<file path="config.mk">
export PLATFORM = ihp-sg13g2
export DESIGN_NAME = scan_chain_ctrl
export DESIGN_NICKNAME = d
export VERILOG_FILES = /design/src/rtl/scan_chain_ctrl.sv
export SDC_FILE = /design/constraint.sdc
export NUM_CORES = 1
export LEC_CHECK = 0
export BUFFER_PORTS_ARGS = -buffer_cell sg13g2_buf_2
export CORE_AREA = 20 20 106 109
export CTS_BUF_LIST = sg13g2_buf_2 sg13g2_buf_4 sg13g2_buf_8
export DETAILED_ROUTE_END_ITERATION = 10
export DIE_AREA = 0 0 126 129
export GPL_TIMING_DRIVEN = 0
export HOLD_SLACK_MARGIN = 0.1
export PLACE_DENSITY = 0.88
export SYNTH_ARGS = -nofsm -noshare
export SYNTH_HDL_FRONTEND = slang
export SYNTH_SLANG_ARGS = --single-unit
export TNS_END_PERCENT = 50
</file>
<file path="constraint.sdc">
create_clock -name CLK -period 1.92 [get_ports CLK]
set_input_delay 0.288 -clock CLK [delete_from_list [all_inputs] [get_ports CLK]]
set_output_delay 0.288 -clock CLK [all_outputs]
set_load 0.02 [all_outputs]
</file>
<file path="src/rtl/scan_chain_ctrl.sv">
// Scan-test sequencer: shifts a parallel pattern into one scan chain, runs a
// functional capture window, then shifts the response back out as a parallel word.
module scan_chain_ctrl #(
    parameter int CHAIN_LEN      = 16,
    parameter int CAPTURE_CYCLES = 1
) (
    input  logic                 CLK,
    input  logic                 RSTB,
    input  logic                 start,
    input  logic                 abort,
    input  logic [CHAIN_LEN-1:0] load_data,
    input  logic                 scan_out,
    output logic                 scan_en,
    output logic                 scan_in,
    output logic                 chain_clk_en,
    output logic                 busy,
    output logic                 done,
    output logic [CHAIN_LEN-1:0] unload_data
);

    // Sized for the chain; widened only when a short chain has a long capture window.
    localparam int LEN_W = $clog2(CHAIN_LEN + 1);
    localparam int CAP_W = $clog2(CAPTURE_CYCLES + 1);
    localparam int CNT_W = (LEN_W > CAP_W) ? LEN_W : CAP_W;

    localparam logic [CNT_W-1:0] SHIFT_LAST = CNT_W'(CHAIN_LEN - 1);
    localparam logic [CNT_W-1:0] CAP_LAST   = CNT_W'(CAPTURE_CYCLES - 1);

    typedef enum logic [2:0] {
        IDLE,
        SHIFT_IN,
        CAPTURE,
        SHIFT_OUT,
        DONE
    } state_t;

    state_t               state, state_nxt;
    logic [CNT_W-1:0]     cnt, cnt_nxt;
    logic [CHAIN_LEN-1:0] load_sr, load_sr_nxt;
    logic [CHAIN_LEN-1:0] unload_sr, unload_sr_nxt;
    logic [CHAIN_LEN-1:0] unload_data_nxt;
    logic                 scan_en_nxt, scan_in_nxt, chain_clk_en_nxt, busy_nxt, done_nxt;
    logic [1:0]           rst_sync;
    logic                 run_ok;

    // Reset asserts asynchronously; release is held off two edges before start is honoured.
    always_ff @(posedge CLK or negedge RSTB) begin
        if (!RSTB) begin
            rst_sync <= 2'b00;
        end else begin
            rst_sync <= {rst_sync[0], 1'b1};
        end
    end

    assign run_ok = rst_sync[1];

    always_comb begin
        state_nxt       = state;
        cnt_nxt         = cnt;
        load_sr_nxt     = load_sr;
        unload_sr_nxt   = unload_sr;
        unload_data_nxt = unload_data;

        case (state)
            IDLE: begin
                if (run_ok && start && !abort) begin
                    load_sr_nxt = load_data;
                    cnt_nxt     = '0;
                    state_nxt   = SHIFT_IN;
                end
            end
            SHIFT_IN: begin
                if (abort) begin
                    state_nxt = IDLE;
                end else begin
                    load_sr_nxt = {1'b0, load_sr[CHAIN_LEN-1:1]};
                    if (cnt == SHIFT_LAST) begin
                        cnt_nxt   = '0;
                        state_nxt = CAPTURE;
                    end else begin
                        cnt_nxt = cnt + 1'b1;
                    end
                end
            end
            CAPTURE: begin
                if (abort) begin
                    state_nxt = IDLE;
                end else if (cnt == CAP_LAST) begin
                    cnt_nxt   = '0;
                    state_nxt = SHIFT_OUT;
                end else begin
                    cnt_nxt = cnt + 1'b1;
                end
            end
            SHIFT_OUT: begin
                if (abort) begin
                    state_nxt = IDLE;
                end else begin
                    // scan_out is the pre-edge Q of cell 0, so cell 0 lands in bit 0 last.
                    unload_sr_nxt = {scan_out, unload_sr[CHAIN_LEN-1:1]};
                    if (cnt == SHIFT_LAST) begin
                        cnt_nxt         = '0;
                        unload_data_nxt = unload_sr_nxt;
                        state_nxt       = DONE;
                    end else begin
                        cnt_nxt = cnt + 1'b1;
                    end
                end
            end
            DONE: begin
                state_nxt = IDLE;
            end
            default: begin
                state_nxt = IDLE;
            end
        endcase

        // Outputs are decoded from the next state and registered with it.
        scan_en_nxt      = (state_nxt == SHIFT_IN) || (state_nxt == SHIFT_OUT);
        chain_clk_en_nxt = (state_nxt == SHIFT_IN) || (state_nxt == CAPTURE) ||
                           (state_nxt == SHIFT_OUT);
        busy_nxt         = chain_clk_en_nxt;
        done_nxt         = (state_nxt == DONE);
        scan_in_nxt      = (state_nxt == SHIFT_IN) ? load_sr_nxt[0] : 1'b0;
    end

    always_ff @(posedge CLK or negedge RSTB) begin
        if (!RSTB) begin
            state        <= IDLE;
            cnt          <= '0;
            load_sr      <= '0;
            unload_sr    <= '0;
            unload_data  <= '0;
            scan_en      <= 1'b0;
            scan_in      <= 1'b0;
            chain_clk_en <= 1'b0;
            busy         <= 1'b0;
            done         <= 1'b0;
        end else begin
            state        <= state_nxt;
            cnt          <= cnt_nxt;
            load_sr      <= load_sr_nxt;
            unload_sr    <= unload_sr_nxt;
            unload_data  <= unload_data_nxt;
            scan_en      <= scan_en_nxt;
            scan_in      <= scan_in_nxt;
            chain_clk_en <= chain_clk_en_nxt;
            busy         <= busy_nxt;
            done         <= done_nxt;
        end
    end

endmodule

</file>
==> results of run 1 <==
[sequential cells by signal (all words and copies together), names as in the netlist]
register,flops
unload_data,16
load_sr,15
unload_sr,15
cnt,5
rst_sync,2
state,2
busy,1
done,1
scan_in,1
[logic make-up after synthesis]
group           Yosys count
other cells               1
xor+xnor                  2
flops                    58
buf+inv                  28
mux                      31
simple gates             37
compound gates           39
[power groups by stage]
stage	logic, W	clock network, W	registers (W)
floorplan	0.000110	0	0.00187
global placement	0.000160	0	0.00188
detailed placement	0.000176	0	0.00188
CTS	0.000175	0.000986	0.00187
global route	0.000202	0.00104	0.00188
finish	0.000174	0.000967	0.00187
[per-layer routing]
| layer | part of all wire [%] | wire [um] | up-vias |
|---|---|---|---|
| Metal1 | - | - | 884 |
| Metal5 | 0 | 0 | - |
| Metal2 | 55 | 3810 | 760 |
| Metal3 | 44 | 3030 | 18 |
| Metal4 | 1.2 | 84 | 0 |
[cell usage in the layout, fill, tap and decap left out, drive strengths merged]
cell / n
mux2: 31
nand2: 5
nor2: 11
nand2b: 4
a21o: 3
and3: 1
nor3: 3
a22oi: 14
dfrbpq: 58
a21oi: 3
a221oi: 1
buf: 84
nor4: 1
o21ai: 18
xor2: 1
nand4: 1
or2: 2
nand3b: 2
xnor2: 1
inv: 23
and4: 3
nand3: 4
tiehi: 1
[per-stage QoR]
stage	utilization, %	hold slack, ns	area (um^2)	std cells	total power, W
3_5_place_dp	68.6	0.186	4880	252	0.00206
5_1_grt	74.6	0.117	5300	275	0.00312
3_3_place_gp	67.1	0.185	4770	237	0.00204
2_1_floorplan	-	0.184	4400	196	0.00198
6_report	74.6	0.120	5300	275	0.00301
4_1_cts	74.6	0.111	5300	275	0.00303
[critical path, stage by stage, from the launching register on]
cell and delay, ns:
dfrbpq_1 0.25, and3_1 0.15, nand3_1 0.21, nor2_2 0.29, buf_8 0.15, buf_1 0.22, mux2_1 0.22
[layout make-up]
type	instances	area [um^2]	area share, %
inverters	17	92.5	1.75
tie cells	1	7.26	0.137
multi-input cells	109	1350	25.5
flip-flops and latches	58	2840	53.6
plain buffers	11	103	1.95
clock inverters	6	32.7	0.616
repair buffers	56	481	9.07
clock buffers	17	392	7.39
[path summary, 6_finish.rpt]
path,startpoint,endpoint,slack [ns],cells after the start
max in group asynchronous,RSTB,load_sr[8]$_DFFE_PN0P_,1.07,4
worst max register to register,cnt[0]$_DFFE_PN0P_,unload_data[2]$_DFFE_PN0P_,0.32,6
min in group asynchronous,RSTB,cnt[4]$_DFFE_PN0P_,0.29,2
worst max-delay path,cnt[0]$_DFFE_PN0P_,unload_data[2]$_DFFE_PN0P_,0.32,6
worst min-delay path,load_data[0],scan_in$_DFF_PN0_,0.12,3
worst min register to register,rst_sync[0]$_DFF_PN0_,rst_sync[1]$_DFF_PN0_,0.19,0
==> results.cfg, run 1 <==
[synthesis]
yosysWarnings = 1
synth_common_cells = 58 x dfrbpq_1, 24 x mux2_1, 18 x o21ai_1
synth_comb_area_leader = multiplexers
avgSynthCellArea_um2 = 22.4
yosys.area_share.simple_pct = 8.01
synthDistinctLibCells = 27
synth_fp_nets = 217
yosysMostFrequentCell = dfrbpq_1
ys_seq_area_share_pct = 64.6
ys.flop_type = dfrbpq_1
synth_top_area_share_pct = 64.6
ys_top_cells_by_area = dfrbpq_1 65%, mux2_1 9.9%, o21ai_1 3.7%
muxShareOfSynthArea_pct = 13.1
synth_compound_area_share_pct = 8.99
synth_top_area_cell = dfrbpq_1
ys_seq_elements = 58
syn-cell-area_um2 = 4400
synth_xor_area_share_pct = 0.660
synthCells = 196

[power]
p_int_w = 0.00253
comb_power_share_pct = 5.8
p_leak_nw = 152
p_per_area_nw_per_um2 = 568
pwr-share-clk_pct = 32.1
p_sw_share_pct = 16.1
seqPwrFrac_pct = 62.1
p_sw_w = 0.000484
vdd_drop_max_mv = 4.56

[clocking]
clock-sinks = 58
path_clk_slew_ns = 0.03
cts_tree = built
cts_resized = 0
postCtsSetupRepairBufs = 0
cts_root_buffer = buf_4
hold_buffers = 0
clkLatencyLatePin_ns = 0.33
clock_path_buffers = 2
numCtsBuffers = 17
cts.htree.levels = 4

[sta]
slew_headroom_pct = 88.9
slew_violations = 0
final_hold_viol_count = 0
setup_viol = 0
finalWorstSetupSlack_ns = 0.322
setup_tns_ns = 0
max_freq_mhz = 626
period_needed_ns = 1.60
fin_crit_sh_pct = 83.2
clock_skew_ns = 0.00458
worst_pin_slew_ns = 0.278
drv_fanout = 1
rsz0062_at_grt = no

[outcome]
status = complete, but fails checks
violations = max-fanout violations

[global_routing]
grt_pass1_vias = 1803
grt_use_total_pct = 6.48
grt-busiest-layer = Metal2
grt_start_max_net_pins = 17
grt_pass1_wl_um = 11300
overflow = 0
grtUsagemetal2_pct = 16.5
metal4_usage_pct = 0
antenna_found_initial = 0
grt_use_metal3_pct = 10.3

[drt]
vias_per_cell = 6.04
dr.pass1.iters = 4
wl_um = 6930
routedWlPerCell_um = 25.2
drt_iter0_drc = 87
drc_errors = 0
ant_nets = 0
dr_total_vias = 1662

[run]
drv_cap = 0

[worst_setup_path]
critPathMaxFanout = 8
critPathLaunchType = register
cp.required_ns = 2.13
criticalPathCategory = reg -> reg
critical_path_arrival_ns = 1.80
end_kind = register

[finish]
n_fill_cell = 290
antenna_cells = 0
area_delta_synth_final_pct = 20.6
final_nets = 292
drive_above_1_share_pct = 26.9

[placement]
place_ws_ns = 0.250
portBuffers = 41
dpl.hpwl_um = 5180
gp_congestion = 0.496

[floorplanning]
die_area_um2 = 16300
dieWidth_um = 126
die_h_um = 129
ioPinCount = 42
design.core.area_um2 = 7110
taps = 0
initial_utilization_pct = 61.9
rows = 22

[worst_hold_path]
worstHoldPathType = in -> reg
Power figures use the tool's default switching activity.
==> run 2: changes to the inputs <==
--- a/config.mk
+++ b/config.mk
@@ -6,13 +6,13 @@
 export NUM_CORES = 1
 export LEC_CHECK = 0
 export BUFFER_PORTS_ARGS = -buffer_cell sg13g2_buf_2
-export CORE_AREA = 20 20 106 109
+export CORE_AREA = 20 20 110 113
 export CTS_BUF_LIST = sg13g2_buf_2 sg13g2_buf_4 sg13g2_buf_8
 export DETAILED_ROUTE_END_ITERATION = 10
-export DIE_AREA = 0 0 126 129
+export DIE_AREA = 0 0 130 133
 export GPL_TIMING_DRIVEN = 0
 export HOLD_SLACK_MARGIN = 0.1
-export PLACE_DENSITY = 0.88
+export PLACE_DENSITY = 0.81
 export SYNTH_ARGS = -nofsm -noshare
 export SYNTH_HDL_FRONTEND = slang
 export SYNTH_SLANG_ARGS = --single-unit
==> constraint.sdc (replaced) <==
create_clock -name CLK -period 1.5 [get_ports CLK]
set_input_delay 0.225 -clock CLK [delete_from_list [all_inputs] [get_ports CLK]]
set_output_delay 0.225 -clock CLK [all_outputs]
set_load 0.02 [all_outputs]
==> run 2 against run 1 <==
Against the previous run:
- the flow still finishes with violations (max-fanout violations)
- clock power rose by 29%
- sequential power rose by 28%
- register-to-register slack got worse by 0.16 ns
- critical endpoint is now load_sr[9]$_DFFE_PN0P_
==> results.cfg, run 2 (synthesized netlist as in run 1, its figures left out) <==
[worst_setup_path]
ff2ff_path_depth = 8
r2r_slack_ns = 0.16
criticalPathCategory = reg -> reg
reg2reg_to = load_sr[9]$_DFFE_PN0P_
rr_startpoint = state[0]$_DFF_PN0_
critical_path_arrival_ns = 1.54
critPathLaunchType = register
end_kind = register
cp.required_ns = 1.70
cp-startpoint = state[0]$_DFF_PN0_
critPathMaxFanout = 8
endpoint = load_sr[9]$_DFFE_PN0P_

[drt]
routedWlPerCell_um = 26.2
drt_iter0_drc = 121
drc_errors = 0
ant_nets = 0
wl_um = 7430
dr_total_vias = 1683
dr.pass1.iters = 4
vias_per_cell = 5.93

[clocking]
cts_root_buffer = buf_4
cts_tree = built
cts.htree.levels = 4
numCtsBuffers = 17
clock_path_buffers = 2
path_clk_slew_ns = 0.03
clock-sinks = 58
clkLatencyLatePin_ns = 0.33

[placement]
place_area_um2 = 4880
dpl.hpwl_um = 5520
portBuffers = 41
post-place-cells = 252
gp_congestion = 0.509

[sta]
worst_pin_slew_ns = 0.238
slew_headroom_pct = 90.5
whs_ns = 0.113
rsz0062_at_grt = no
setup_tns_ns = 0
setup_viol = 0
clock_skew_ns = 0.00314
max_freq_mhz = 747
fin_crit_sh_pct = 89.2
period_needed_ns = 1.34
drv_fanout = 1
slew_violations = 0
final_hold_viol_count = 0

[finish]
largest_register = unload_data
final_nets = 301
final_common_cell = dfrbpq_1
fin_area_um2 = 5440
drive_above_1_share_pct = 26.4
reg_top3 = unload_data: 16 flops, load_sr: 15 flops, unload_sr: 15 flops
antenna_cells = 0
final_cell_mix = 58 x dfrbpq_1, 46 x buf_2, 24 x mux2_1
fin_cells = 284
area_delta_synth_final_pct = 23.8
largest_reg_flops = 16

[floorplanning]
die_area_um2 = 17300
ioPinCount = 42
die_h_um = 133
initial_utilization_pct = 56.3
design.core.area_um2 = 7800
rows = 23
dieWidth_um = 130
taps = 0

[worst_hold_path]
worstHoldPathType = in -> reg

[global_routing]
antenna_found_initial = 0
grt_pass1_vias = 1815
overflow = 0
grt_use_total_pct = 6.30
grt_pass1_wl_um = 11800
grt_start_max_net_pins = 17

[outcome]
violations = max-fanout violations
status = complete, but fails checks

[power]
vdd_drop_max_mv = 4.94
p_per_area_nw_per_um2 = 715
power_w = 0.00389
p_leak_nw = 192

[run]
drv_cap = 0
-- run 2: changes by cell type in the layout (fill, tap and decap cells not counted) --
cell,delta
dlygate4sd3_1,+8
buf_2,+1
-- run 2: worst max-delay path, stage by stage, from the launching register on --
cell	delay [ns]
dfrbpq_1	0.24
nor2_2	0.14
and4_1	0.18
buf_1	0.13
or2_1	0.10
buf_2	0.11
buf_2	0.10
buf_2	0.14
o21ai_1	0.08
-- run 2: worst min path at each step --
stage,slack [ns],to,cells after the start,startpoint
finish,0.11,load_sr[6]$_DFFE_PN0P_,3,load_data[6]
global route,0.1,load_sr[5]$_DFFE_PN0P_,3,load_data[5]
CTS,0.10,load_sr[13]$_DFFE_PN0P_,3,load_data[13]
detailed placement,0.18,rst_sync[1]$_DFF_PN0_,0,rst_sync[0]$_DFF_PN0_
global placement,0.19,rst_sync[1]$_DFF_PN0_,0,rst_sync[0]$_DFF_PN0_
floorplan,0.18,rst_sync[1]$_DFF_PN0_,0,rst_sync[0]$_DFF_PN0_
-- run 2: power by group --
part | internal, W | total [W] | switching [W]
clock network | 0.000813 | 0.00125 | 0.000439
logic | 0.000118 | 0.000243 | 0.000124
registers | 0.00231 | 0.00240 | 0.0000820
-- run 2: per-stage QoR --
step	utilization, %	setup slack [ns]
floorplan	-	0.354
global placement	61.1	0.155
detailed placement	62.5	-0.0879
CTS	69.3	0.100
global route	69.7	0.0423
finish	69.7	0.162
-- run 2: final cells by class --
type / count / area, um^2
Fill cell: 326 / 2360
Clock inverter: 6 / 32.7
Multi-Input combinational cell: 109 / 1350
Clock buffer: 17 / 392
Sequential cell: 58 / 2840
Inverter: 17 / 92.5
Timing Repair Buffer: 65 / 621
Tie cell: 1 / 7.26
Buffer: 11 / 103
-- run 2: what timing repair did --
item / in CTS / in global routing
setup buffers: 1 / 0
setup endpoints to repair: 7 / 7
gates resized for setup: 0 / 1
pin swaps: 1 / 0
hold buffers: 6 / 2
endpoints found under the hold margin: 6 / 2
cloned: 0 / 0
-- run 2: layer usage --
layer / up-vias / GRT usage [%] / wire, um
Metal1: 900 / - / -
Metal2: 761 / 16.6 / 4240
Metal3: 22 / 9.34 / 3100
Metal4: 0 / 0.360 / 91
Metal5: - / 0 / 0
==> run 3: changes to the inputs <==
--- a/config.mk
+++ b/config.mk
@@ -12,6 +12,7 @@
 export DIE_AREA = 0 0 130 133
 export GPL_TIMING_DRIVEN = 0
 export HOLD_SLACK_MARGIN = 0.1
+export MAX_ROUTING_LAYER = Metal4
 export PLACE_DENSITY = 0.81
 export SYNTH_ARGS = -nofsm -noshare
 export SYNTH_HDL_FRONTEND = slang
==> run 3 against run 2 <==
Against the previous run:
- the flow still finishes with violations (max-fanout violations)
- sequential power about the same
- register-to-register slack got worse by 0.02 ns
- utilization increased by 0.63 points
- critical path type unchanged
==> results.cfg, run 3 (synthesized netlist as in run 1, its figures left out) <==
[worst_setup_path]
end_kind = register
cp.required_ns = 1.71
r2r_slack_ns = 0.14
cp-startpoint = cnt[0]$_DFFE_PN0P_
crit_path_top_delay_cell = dfrbpq_1
rr_startpoint = cnt[0]$_DFFE_PN0P_
ff2ff_path_depth = 6
criticalPathCategory = reg -> reg
max_stage_delay_ns = 0.25
critical_path_arrival_ns = 1.56
reg2reg_to = unload_data[3]$_DFFE_PN0P_
endpoint = unload_data[3]$_DFFE_PN0P_
critPathLaunchType = register
crit_chain = and3_1, nand3_1, nor2_2, buf_8, buf_1, mux2_1
critPathMaxFanout = 8

[drt]
wl_um = 7480
dr_total_vias = 1683
ant_nets = 0
vias_per_cell = 5.86
metal3RoutedLength_um = 3140
wl_metal2_um = 4260
drc_errors = 0
routedWlPerCell_um = 26.1
metal4_length_um = 78
drt_iter0_drc = 113
dr.pass1.iters = 4

[power]
p_leak_nw = 190
vdd_drop_max_mv = 4.46
p_per_area_nw_per_um2 = 710
seqPwrFrac_pct = 61.5
p_sw_share_pct = 16.6
power_w = 0.00390
pwr-share-clk_pct = 32.2
p_int_w = 0.00325
comb_power_share_pct = 6.4
p_sw_w = 0.000648

[finish]
final_nets = 304
largest_reg_flops = 16
area_delta_synth_final_pct = 24.9
largest_register = unload_data
reg_top3 = unload_data: 16 flops, load_sr: 15 flops, unload_sr: 15 flops
fin_cells = 287
antenna_cells = 0
final_util_pct = 70.4
final_cell_mix = 58 x dfrbpq_1, 46 x buf_2, 24 x mux2_1
drive_above_1_share_pct = 26.1
final_common_cell = dfrbpq_1

[global_routing]
grt_pass1_wl_um = 11800
grt_pass1_vias = 1825
grt_start_max_net_pins = 17
overflow = 0
grt_use_total_pct = 8.78
antenna_found_initial = 0

[clocking]
numCtsBuffers = 17
cts_root_buffer = buf_4
path_clk_slew_ns = 0.03
cts_tree = built
clock-sinks = 58
cts.htree.levels = 4
clock_path_buffers = 2
clkLatencyLatePin_ns = 0.33

[worst_hold_path]
worstHoldPathType = in -> reg
min_path_cells = 3

[floorplanning]
ioPinCount = 42
die_area_um2 = 17300
taps = 0
rows = 23
die_h_um = 133
initial_utilization_pct = 56.3
dieWidth_um = 130
design.core.area_um2 = 7800

[sta]
max_freq_mhz = 738
clock_skew_ns = 0.00333
worst_pin_slew_ns = 0.239
rsz0062_at_grt = no
period_needed_ns = 1.36
drv_fanout = 1
slew_violations = 0
final_hold_viol_count = 0
whs_ns = 0.113
setup_viol = 0
finalWorstSetupSlack_ns = 0.144
fin_crit_sh_pct = 90.4
slew_headroom_pct = 90.5

[outcome]
status = complete, but fails checks
violations = max-fanout violations

[placement]
dpl.hpwl_um = 5520
place_ws_ns = -0.0879
post-place-cells = 252
gp_congestion = 0.631
portBuffers = 41

[run]
drv_cap = 0
-- run 3: through the flow --
stage               TNS [ns]  instance area (um^2)
floorplan                  0                  4400
global placement           0                  4770
detailed placement    -0.582                  4880
CTS                        0                  5410
global route               0                  5490
finish                     0                  5490
-- run 3: layer usage --
layer   track usage, %  vias up  share of wire, %
Metal1               -      905                 -
Metal2            15.9      762                57
Metal3            9.68       16                42
Metal4           0.360        0               1.0
Metal5               -        -                 0
-- run 3: worst max-delay path, delay by kind of cell, from the launching register on --
kind	cells	cell delay, ns
buffers and inverters	2	0.29
muxes	1	0.21
DFF	1	0.25
and+or+nand+nor	3	0.48
-- run 3: what timing repair did --
action | 4_1_cts | 5_1_grt
resized for setup | 0 | 1
hold buffers | 6 | 5
pin swaps | 1 | 0
hold endpoints to repair | 6 | 5
setup buffers | 1 | 0
setup endpoints to repair | 7 | 2
-- run 3: area by class of cell --
cell class                 instances  area, um^2
tie                                1        7.26
fill                             320        2310
sequential                        58        2840
buffer                            11         103
clock inverter                     6        32.7
clock buffer                      17         392
timing repair buffer              68         670
multi-input combinational        109        1350
inverter                          17        92.5
-- run 3: how the worst min path moves through the flow --
stage	start	to	slack, ns
after global routing	load_data[8]	load_sr[8]$_DFFE_PN0P_	0.10
after CTS	load_data[13]	load_sr[13]$_DFFE_PN0P_	0.10
final	load_data[8]	load_sr[8]$_DFFE_PN0P_	0.11
after detailed placement	rst_sync[0]$_DFF_PN0_	rst_sync[1]$_DFF_PN0_	0.18
after floorplan	rst_sync[0]$_DFF_PN0_	rst_sync[1]$_DFF_PN0_	0.18
after global placement	rst_sync[0]$_DFF_PN0_	rst_sync[1]$_DFF_PN0_	0.19
-- run 3: power groups by stage --
stage / clock network [W] / logic (W) / registers, W
4_1_cts: 0.00127 / 0.000238 / 0.00239
2_1_floorplan: 0 / 0.000140 / 0.00240
6_report: 0.00125 / 0.000249 / 0.00240
5_1_grt: 0.00133 / 0.000278 / 0.00241
3_5_place_dp: 0 / 0.000227 / 0.00241
3_3_place_gp: 0 / 0.000206 / 0.00241
